<file path="src/rtl/write_back.sv">
`default_nettype none
// ============================================================================
//  Module   : write_back
//  Purpose  : Final (write-back) stage of the hybrid ARM/MIPS pipeline.
//             Selects the register-file write data (ALU result, data-memory
//             read, secondary-memory read or I/O input) and registers it
//             together with the destination register and control flags.
//  Ports    : clk, rst            - clock, synchronous active-high reset
//             PCSrc, RegWrite     - control flags from the previous stage
//             IOFlag              - force IOIn as write data (optional)
//             MemToReg[1:0]       - write-data select
//             IOIn, ReadData,
//             ReadDataP, ALUOut   - candidate write-data words
//             Rd                  - destination register id (carried as-is)
//             OutData, RdOut,
//             PCSrcOut,
//             RegWriteOut         - registered outputs, 1-cycle latency
//  Config   : WB_IO_OVERRIDE_EN - when defined, IOFlag=1 selects IOIn
//             regardless of MemToReg; otherwise IOFlag is ignored.
//  Revision : 1.0 - initial release
// ============================================================================
module write_back #(
  parameter int DATA_W = 32
) (
  input  logic              clk,
  input  logic              rst,
  input  logic              PCSrc,
  input  logic              RegWrite,
  input  logic              IOFlag,
  input  logic [1:0]        MemToReg,
  input  logic [DATA_W-1:0] IOIn,
  input  logic [DATA_W-1:0] ReadData,
  input  logic [DATA_W-1:0] ReadDataP,
  input  logic [DATA_W-1:0] ALUOut,
  input  logic [DATA_W-1:0] Rd,
  output logic [DATA_W-1:0] OutData,
  output logic [DATA_W-1:0] RdOut,
  output logic              PCSrcOut,
  output logic              RegWriteOut
);

  localparam logic [1:0] SEL_ALU  = 2'b00;
  localparam logic [1:0] SEL_MEM  = 2'b01;
  localparam logic [1:0] SEL_MEMP = 2'b10;
  localparam logic [1:0] SEL_IO   = 2'b11;

  logic [DATA_W-1:0] out_data_d, out_data_q;
  logic [DATA_W-1:0] rd_out_d,   rd_out_q;
  logic              pc_src_d,   pc_src_q;
  logic              reg_write_d, reg_write_q;
  logic [DATA_W-1:0] mux_data;

  // Write-data selection; illegal/unknown selects fall back to the ALU result.
  always_comb begin
    mux_data = ALUOut;
    case (MemToReg)
      SEL_ALU:  mux_data = ALUOut;
      SEL_MEM:  mux_data = ReadData;
      SEL_MEMP: mux_data = ReadDataP;
      SEL_IO:   mux_data = IOIn;
      default:  mux_data = ALUOut;
    endcase
  end

`ifdef WB_IO_OVERRIDE_EN
  // I/O override wins over the MemToReg select.
  always_comb begin
    out_data_d = mux_data;
    if (IOFlag) begin
      out_data_d = IOIn;
    end
  end
`else
  // IOFlag is kept on the port list for interface compatibility only.
  logic unused_ioflag;
  assign unused_ioflag = IOFlag;

  always_comb begin
    out_data_d = mux_data;
  end
`endif

  // Sideband values pass straight through; no gating between signals.
  always_comb begin
    rd_out_d    = Rd;
    pc_src_d    = PCSrc;
    reg_write_d = RegWrite;
  end

  always_ff @(posedge clk) begin
    if (rst) begin
      out_data_q  <= '0;
      rd_out_q    <= '0;
      pc_src_q    <= 1'b0;
      reg_write_q <= 1'b0;
    end else begin
      out_data_q  <= out_data_d;
      rd_out_q    <= rd_out_d;
      pc_src_q    <= pc_src_d;
      reg_write_q <= reg_write_d;
    end
  end

  assign OutData     = out_data_q;
  assign RdOut       = rd_out_q;
  assign PCSrcOut    = pc_src_q;
  assign RegWriteOut = reg_write_q;

endmodule
`default_nettype wire

</file>
<file path="config.mk">
export PLATFORM = ihp-sg13g2
export DESIGN_NAME = write_back
export DESIGN_NICKNAME = d
export VERILOG_FILES = /design/src/rtl/write_back.sv
export SDC_FILE = /design/constraint.sdc
export NUM_CORES = 1
export LEC_CHECK = 0
export BUFFER_PORTS_ARGS = -buffer_cell sg13g2_buf_1
export CORE_MARGIN = 20
export CORE_UTILIZATION = 40
export CTS_CLUSTER_DIAMETER = 150
export CTS_CLUSTER_SIZE = 7
export DETAILED_ROUTE_END_ITERATION = 10
export PLACE_DENSITY = 0.77
export SYNTH_ARGS = -nofsm -noshare
export SYNTH_HDL_FRONTEND = slang
export SYNTH_SLANG_ARGS = --single-unit
</file>
<file path="constraint.sdc">
create_clock -name clk -period 1.2 [get_ports clk]
set_input_delay 0.24 -clock clk [delete_from_list [all_inputs] [get_ports clk]]
set_output_delay 0.24 -clock clk [all_outputs]
set_load 0.1 [all_outputs]
</file>
-- Word-level counts from Yosys, hierarchy flattened
Cells that the tools add are included.
- eq/ne operators: 3
- multiplexer cells: 1
- reduce and logical (&&, ||, !) cells: 1
- operators by type and width (operator ; number):
    32-bit case mux with 4 select lines ; 1
    2-bit equality test (second input constant) ; 2
    2-bit by 1-bit equality test with 1-bit output (second input constant) ; 1
    2-bit logical NOT ; 1
- register bits: 66
- input bits: 167
- output and inout bits: 66
- word-level logic and storage cells: 9

-- Logic depth before layout (Yosys ltp)
Gate-level depths: netlist (run 1).
- word-level depth: 2
- mapped depth: 4
- mapped depth without buffers: 2

-- Worst setup path before layout (run 1)
Ideal clock, no wire load.
- path kind: input-to-reg
- from: input port MemToReg[0]
- to: register out_data_q[0] (netlist: OutData[0])
- setup time: 0.122 ns
- arrival: 0.659 ns
- required time: 1.078 ns
- slack: 0.419 ns
- stages: 4
- path buffers: 2
- cell sequence: buf_16 > buf_16 > mux4_1 > nor2b_1
- cells in the longest elaborated chain, start to end: 2
- elaborated cells on any way between the ends: 5
- classes of those cells: 3 x eq/ne; 1 x mux; 1 x reduce/logical
- ends and longest elaborated chain (item ; line ; text):
    from (decl) ; 30 ; input logic [1:0] MemToReg,
    2-bit equality test (tied with other cells) ; 56 ; case (MemToReg)
    32-bit case mux with 4 select lines * ; 56 ;
    to (signal assigned) ; 97 ; out_data_q <= out_data_d;
    to (decl) ; 47 ; logic [DATA_W-1:0] out_data_d, out_data_q;
Mark *: on every way between the ends. The rest lies on a longest branch, timed or not.
A chain may end at the register's enable or synchronous reset.

-- Worst setup path after layout (run 1)
- from: register rd_out_q[0] (netlist: RdOut[0])
- to: output port RdOut[0]
- RTL lines (item ; line ; text):
    from (decl) ; 48 ; logic [DATA_W-1:0] rd_out_d, rd_out_q;
    from (signal assigned) ; 98 ; rd_out_q <= rd_out_d;
    to (decl) ; 37 ; output logic [DATA_W-1:0] RdOut,
No word-level cell between the ends.

==> results of run 1 <==
## metal layers
metal   wire length, µm  track usage
Metal5               12            0
Metal3             6240        0.122
Metal2             8140        0.218
Metal4              170            0
## cell usage in the layout (no fill, tap or decap), drive strengths merged
cell type / Yosys / layout
tiehi: 1 / 66
dfrbpq: 66 / 66
inv: 0 / 14
buf: 15 / 270
mux4: 32 / 32
nor2b: 66 / 66
## through the flow
step / util / hold WS, ns / instances / power (mW) / worst slack [ns]
after detailed placement: 0.596 / 0.388 / 483 / 4.20 / 0.131
after CTS: 0.633 / 0.0367 / 514 / 5.89 / 0.0712
after floorplan: - / 0.330 / 245 / 3.94 / 0.419
after global placement: 0.596 / 0.388 / 483 / 4.18 / 0.168
final: 0.633 / 0.0496 / 514 / 5.84 / 0.100
after global routing: 0.633 / 0.0130 / 514 / 6.03 / 0.0335
## cell usage after synthesis
master,n,area [µm²]
buf_1,6,43.5
buf_16,4,181
buf_2,2,18.1
buf_4,3,43.5
dfrbpq_1,66,3230
mux4_1,32,1220
nor2b_1,66,599
tiehi,1,7.26
## final timing paths
check	start	to	slack [ns]	cells past startpoint
worst max-delay path	RdOut[0]	RdOut[0]	0.10	1
worst min-delay path	Rd[21]	RdOut[21]	0.05	2
## sequential cells by signal (all words and copies together) (netlist names)
| register | flops |
|---|---|
| OutData | 32 |
| RegWriteOut | 1 |
| PCSrcOut | 1 |
| RdOut | 32 |
## final cells by class
cell class / instances / area [µm²] / share of cell area
Multi-Input combinational cell: 98 / 1820 / 0.227
Clock inverter: 14 / 76.2 / 0.00953
Timing Repair Buffer: 253 / 2000 / 0.250
Tie cell: 66 / 479 / 0.0599
Sequential cell: 66 / 3230 / 0.404
Clock buffer: 17 / 392 / 0.0490
## power groups by stage
stage / registers [mW] / clock network, mW / logic [mW]
after detailed placement: 3.17 / 0 / 1.03
after floorplan: 3.64 / 0 / 0.299
after global placement: 3.16 / 0 / 1.01
final: 3.14 / 1.67 / 1.03
after global routing: 3.14 / 1.81 / 1.08
after CTS: 3.14 / 1.72 / 1.03
## cell families after synthesis
| family | after synthesis | share of synthesized area |
|---|---|---|
| other | 1 | 0.00136 |
| buffers and inverters | 15 | 0.0536 |
| and+or+nand+nor | 66 | 0.112 |
| DFF | 66 | 0.605 |
| muxes | 32 | 0.228 |
==> metrics.cfg, run 1 <==
[sta]
hold_viol=0
finalSetupViolCount=0
rsz0062_at_grt=false
layout_min_cycle_time_ns=1.10
maxSlewHeadroom=0.825
fmax_mhz=909
slew_violations=0
worstMarginPinSlew_ns=0.438
drv_fanout=1
timing.final.crit_share=0.916
setup_tns_ns=0

[pwr]
irDropWorstVdd_uv=9740
p_int_mw=4.51
clockPowerShare=0.286
p_seq_frac=0.538
combPwrFrac=0.176
swShare=0.228
p_sw_mw=1.33
p_leak_nw=345
p_per_area_mw_per_mm2=730

[synth]
avgSynthCellArea_um2=29.7
seq_area_frac_synth=0.605
syn_area_mm2=0.00535
yosys_warnings=1
ys_types=8
synth_seq_cells=66
synth_cells=180

[outcome]
violations=max-fanout violations
status=finished, violations left

[routing]
drtPass1Iterations=4
drt_wl_total_um=14600
via_per_inst=4.57
final_antenna_net_count=0
vias=2348
drtIter0Drc=131
drc=0
wl_per_cell_um=28.3

[floorplan]
die_w_um=156
ios=233
die_y_um=156
die-area_mm2=0.0242
start_util=0.423
core-area_mm2=0.0126
n_tap_cell=0
num_rows=29

[grt]
antenna_found_initial=0
grt_pass1_wl_um=20700
track_usage=0.0820
grt_max_degree=17
grt_overflow_total=0
grt_pass1_vias=2669

[min_path]
min_path_type=in2reg

[critical_path]
cpMaxStageDelayCell=buf_1
crit_arrival_ns=0.86
start_kind=flip-flop
worst_path_dominant_cell_family=buffers and inverters
crit_type=reg2out
path_buf_inv=1
end_kind=output pin
crit_required_ns=0.96
max_stage_delay_ns=0.35
path_max_fanout=1
crit_chain=buf_1

[clock_tree]
clk_pin_slew_ns=0.03
cts-root-to-sink-buffers=2
htreeDepth=4
root_buffer=buf_4
cts.sinks=66
holdBufCountCts=0
cts_resized=0
cts_setup_buffers=0
cts_tree=built
cts-buffers-inserted=17

[placement]
numPortBuffers=231
gp_congestion=0.610
dpl.hpwl_um=12900
post_dp_cell_area_mm2=0.00753

[job]
cap_violations=0

[cells_and_area]
nets=669
fillers=622
antenna_cells=0
area_growth_pct=49.6
fin_area_mm2=0.00799
drive_gt1_frac=0.0992

Note: power is estimated with default switching activity, not from simulation.
==> run 2, diff against run 1 <==
--- a/config.mk
+++ b/config.mk
@@ -6,7 +6,7 @@
 export NUM_CORES = 1
 export LEC_CHECK = 0
 export BUFFER_PORTS_ARGS = -buffer_cell sg13g2_buf_1
-export CORE_MARGIN = 20
+export CAP_MARGIN = 10
 export CORE_UTILIZATION = 40
 export CTS_CLUSTER_DIAMETER = 150
 export CTS_CLUSTER_SIZE = 7
==> metrics.cfg, run 2 (synthesized netlist as in run 1, its figures left out) <==
[routing]
vias=2346  ; -0.085%
final_antenna_net_count=0  ; unchanged
drtIter0Drc=77  ; -41%
drt_wl_total_um=13700  ; -5.9%
wl_per_cell_um=26.5  ; -6.4%
via_per_inst=4.54  ; -0.66%
drtPass1Iterations=4  ; unchanged
drc=0  ; unchanged

[critical_path]
path_max_fanout=1  ; unchanged
crit_arrival_ns=0.86  ; about the same
start_kind=flip-flop
end_kind=output pin
path_buf_inv=1  ; unchanged
cpMaxStageDelayCell=buf_1
crit_chain=buf_1
worst_path_dominant_cell_family=buffers and inverters
max_stage_delay_ns=0.35  ; about the same
crit_required_ns=0.96  ; about the same
crit_type=reg2out

[sta]
whs_ns=0.0542  ; +0.00453 ns
maxSlewHeadroom=0.826  ; +0.00115
setup_tns_ns=0  ; unchanged
rsz0062_at_grt=false
worst_slack_ns=0.0989  ; -0.00139 ns
fmax_mhz=908  ; -0.13%
timing.final.crit_share=0.918  ; +0.00115
finalSetupViolCount=0  ; unchanged
layout_min_cycle_time_ns=1.10  ; +0.00139 ns
worstMarginPinSlew_ns=0.435  ; -0.00288 ns
hold_viol=0  ; unchanged
slew_violations=0  ; unchanged
drv_fanout=1  ; unchanged

[clock_tree]
cts-root-to-sink-buffers=2  ; unchanged
cts_tree=built
holdBufCountCts=0  ; unchanged
htreeDepth=4  ; unchanged
cts_setup_buffers=0  ; unchanged
cts.sinks=66  ; unchanged
cts-buffers-inserted=17  ; unchanged
clk_pin_slew_ns=0.03  ; about the same
root_buffer=buf_4
cts_resized=0  ; unchanged

[cells_and_area]
drive_gt1_frac=0.0948  ; -0.00444
fin_area_mm2=0.00799  ; about the same
final_cell_mix=224 x buf_1, 66 x dfrbpq_1, 66 x tiehi, 66 x nor2b_1, 32 x mux4_1
stdcell_count=517  ; +0.58%
nets=672  ; +0.45%
fillers=680  ; +9.3%
antenna_cells=0  ; unchanged
final_common_cell=buf_1
area_growth_pct=49.4  ; about the same
final_util=0.611  ; -0.0217

[min_path]
min_from=Rd[31]
hold_path_end=RdOut[31]
min_path_type=in2reg
min_path_cells=2  ; unchanged

[floorplan]
core-area_mm2=0.0131  ; +3.4%
die_w_um=151  ; -3.2%
n_tap_cell=0  ; unchanged
die_y_um=151  ; -3.2%
ios=233  ; unchanged
start_util=0.409  ; -0.0141
die-area_mm2=0.0227  ; -6.3%
num_rows=30  ; +3.4%

[placement]
post_dp_cell_area_mm2=0.00752  ; about the same
post-place-ws_ns=0.0796  ; -0.0518 ns
dp_cells=486  ; +0.62%
gp_congestion=0.637  ; +4.5%
dpl.hpwl_um=12200  ; -5.5%
numPortBuffers=231  ; unchanged

[grt]
track_usage=0.0823  ; +0.000390
antenna_found_initial=0  ; unchanged
grt_pass1_vias=2612  ; -2.1%
grt_max_degree=17  ; unchanged
grt_overflow_total=0  ; unchanged
grt_pass1_wl_um=19800  ; -4.6%

[pwr]
irDropWorstVdd_uv=10300  ; +6.1%
p_per_area_mw_per_mm2=728  ; -0.32%
total_power_mw=5.82  ; -0.41%
p_leak_nw=368  ; +6.6%

[job]
cap_violations=0  ; unchanged

[outcome]
status=finished, violations left
violations=max-fanout violations

-- run 2: worst max-delay path by stage --
stage	startpoint	end	slack (ns)	cells after the start
global route	RdOut[1]	RdOut[1]	0.03	1
detailed placement	MemToReg[0]	OutData[5]	0.08	4
global placement	MemToReg[0]	OutData[5]	0.1	4
floorplan	MemToReg[0]	OutData[0]	0.42	4
CTS	RdOut[1]	RdOut[1]	0.08	1
finish	RdOut[1]	RdOut[1]	0.1	1
-- run 2: layout make-up --
class | count | area (µm²) | share of cell area
Sequential cell | 66 | 3230 | 0.405
Multi-Input combinational cell | 98 | 1820 | 0.228
Timing Repair Buffer | 256 | 1990 | 0.249
Clock buffer | 17 | 392 | 0.0491
Clock inverter | 14 | 76.2 | 0.00954
Tie cell | 66 | 479 | 0.0600
-- run 2: report_power, final --
part | total (mW) | switching, mW | internal (mW)
clock | 1.66 | 0.619 | 1.04
combinational | 1.02 | 0.674 | 0.345
sequential | 3.14 | 0.0203 | 3.12
-- run 2: per-layer routing --
metal,track usage,vias up,routed length [µm]
Metal1,-,1321,-
Metal2,0.221,998,7970
Metal3,0.120,27,5620
Metal4,0,0,126
Metal5,0,-,0
==> run 3, diff against run 2 <==
--- a/config.mk
+++ b/config.mk
@@ -12,6 +12,7 @@
 export CTS_CLUSTER_SIZE = 7
 export DETAILED_ROUTE_END_ITERATION = 10
 export PLACE_DENSITY = 0.77
+export SETUP_SLACK_MARGIN = 0.5
 export SYNTH_ARGS = -nofsm -noshare
 export SYNTH_HDL_FRONTEND = slang
 export SYNTH_SLANG_ARGS = --single-unit
==> metrics.cfg, run 3 (synthesized netlist as in run 1, its figures left out) <==
[placement]
numPortBuffers=231  ; unchanged
post_dp_cell_area_mm2=0.00752  ; unchanged
dp_cells=486  ; unchanged
dpl.hpwl_um=12200  ; unchanged
post-place-ws_ns=0.0796  ; unchanged
gp_congestion=0.637  ; unchanged

[clock_tree]
cts_tree=built
root_buffer=buf_4
cts.sinks=66  ; unchanged
cts-buffers-inserted=17  ; unchanged
htreeDepth=4  ; unchanged
cts-root-to-sink-buffers=2  ; unchanged
holdBufCountCts=0  ; unchanged
clk_pin_slew_ns=0.04  ; about the same

[floorplan]
die_w_um=151  ; unchanged
core-area_mm2=0.0131  ; unchanged
n_tap_cell=0  ; unchanged
die-area_mm2=0.0227  ; unchanged
die_y_um=151  ; unchanged
num_rows=30  ; unchanged
ios=233  ; unchanged
start_util=0.409  ; unchanged

[critical_path]
crit_type=reg2out
cpMaxStageDelayCell=dfrbpq_1
path_buf_inv=1  ; unchanged
end_kind=output pin
crit_chain=buf_8
crit_arrival_ns=0.65  ; -0.21 ns
path_max_fanout=1  ; unchanged
max_stage_delay_ns=0.20  ; -0.15 ns
crit_required_ns=0.96  ; about the same
worst_path_dominant_cell_family=flip-flops
startpoint=RdOut[21]
start_kind=flip-flop

[grt]
metal3_usage=0.119  ; -0.000316
track_usage=0.0888  ; +0.00648
antenna_found_initial=0  ; unchanged
gr-usage-metal4=0.00102  ; +0.00102
top_usage_layer=Metal2
grt_pass1_vias=2672  ; +2.3%
grt_overflow_total=0  ; unchanged
grt_pass1_wl_um=21200  ; +7.1%
grt_max_degree=17  ; unchanged
use_metal2=0.250  ; +0.0289

[sta]
fmax_mhz=1130  ; +24%
hold_viol=0  ; unchanged
finalSetupViolCount=0  ; unchanged
maxSlewHeadroom=0.925  ; +0.0989
layout_min_cycle_time_ns=0.888  ; -0.213 ns
rsz0062_at_grt=true
setup_tns_ns=0  ; unchanged
slew_violations=0  ; unchanged
worst_slack_ns=0.312  ; +0.213 ns
drv_fanout=1  ; unchanged
worstMarginPinSlew_ns=0.188  ; -0.248 ns
timing.final.crit_share=0.740  ; -0.177

[min_path]
min_from=Rd[25]
min_path_type=in2reg

[routing]
drc=0  ; unchanged
drtIter0Drc=88  ; +14%
drtPass1Iterations=4  ; unchanged
drt_wl_total_um=15000  ; +9.7%
wl_per_cell_um=29.1  ; +9.7%
final_antenna_net_count=0  ; unchanged
via_per_inst=4.62  ; +1.8%
vias=2389  ; +1.8%

[cells_and_area]
stdcell_count=517  ; unchanged
final_cell_mix=180 x buf_1, 81 x buf_8, 66 x tiehi, 66 x nor2b_1, 47 x dfrbpq_2
area_growth_pct=72.9
nets=672  ; unchanged
drive_gt1_frac=0.271  ; +0.176
antenna_cells=0  ; unchanged
regArea_mm2=0.00332  ; +2.6%
fillers=542  ; -20%
final_util=0.707  ; +0.0960
final_common_cell=buf_1
fin_area_mm2=0.00924  ; +16%
multi_input_area_mm2=0.00182  ; unchanged

[pwr]
p_seq_frac=0.522  ; -0.018
p_per_area_mw_per_mm2=666  ; -8.5%
clockPowerShare=0.274  ; -0.011
combPwrFrac=0.204  ; +0.029
p_leak_nw=344  ; -6.5%
p_sw_mw=1.39  ; +5.6%
swShare=0.226  ; -0.000427
irDropWorstVdd_uv=10200  ; -0.97%
p_int_mw=4.77  ; +5.9%

[job]
cap_violations=0  ; unchanged

[outcome]
status=finished, violations left
violations=max-fanout violations

run 3: cell count changes in the layout (fill, tap and decap cells not counted):
cell,before,now
buf_8,21,81
dfrbpq_1,66,19
dfrbpq_2,0,47
buf_1,224,180
buf_2,27,5
buf_16,0,6
run 3: final timing paths:
kind,endpoint,slack [ns],cells after the start
worst min-delay path,RdOut[25],0.05,2
worst max-delay path,RdOut[21],0.31,1
run 3: cell type report:
type | count | area share
clock inverters | 14 | 0.00825
tie cells | 66 | 0.0518
flip-flops and latches | 66 | 0.359
clock buffers | 17 | 0.0424
multi-input cells | 98 | 0.197
repair buffers | 256 | 0.342
run 3: layer usage:
layer | up-vias | wire length (µm)
Metal1 | 1323 | -
Metal2 | 1040 | 9150
Metal3 | 26 | 5750
Metal4 | 0 | 135
Metal5 | - | 0
run 3: repair_timing:
| item | 4_1_cts | 5_1_grt |
|---|---|---|
| gates resized for setup | 199 | 30 |
| setup endpoints to repair | 97 | 66 |
| setup buffers | 0 | 0 |
run 3: stage by stage:
step	power (mW)	hold slack, ns
after CTS	6.13	0.0382
after detailed placement	4.19	0.388
after global placement	4.17	0.389
final	6.16	0.0516
after global routing	6.37	0.0106
after floorplan	3.94	0.330
run 3: power by group through the flow:
| stage | sequential (mW) | clock (mW) | combinational, mW |
|---|---|---|---|
| floorplan | 3.64 | 0 | 0.299 |
| global placement | 3.16 | 0 | 1.01 |
| detailed placement | 3.17 | 0 | 1.02 |
| CTS | 3.19 | 1.70 | 1.24 |
| global route | 3.22 | 1.84 | 1.31 |
| finish | 3.21 | 1.69 | 1.26 |
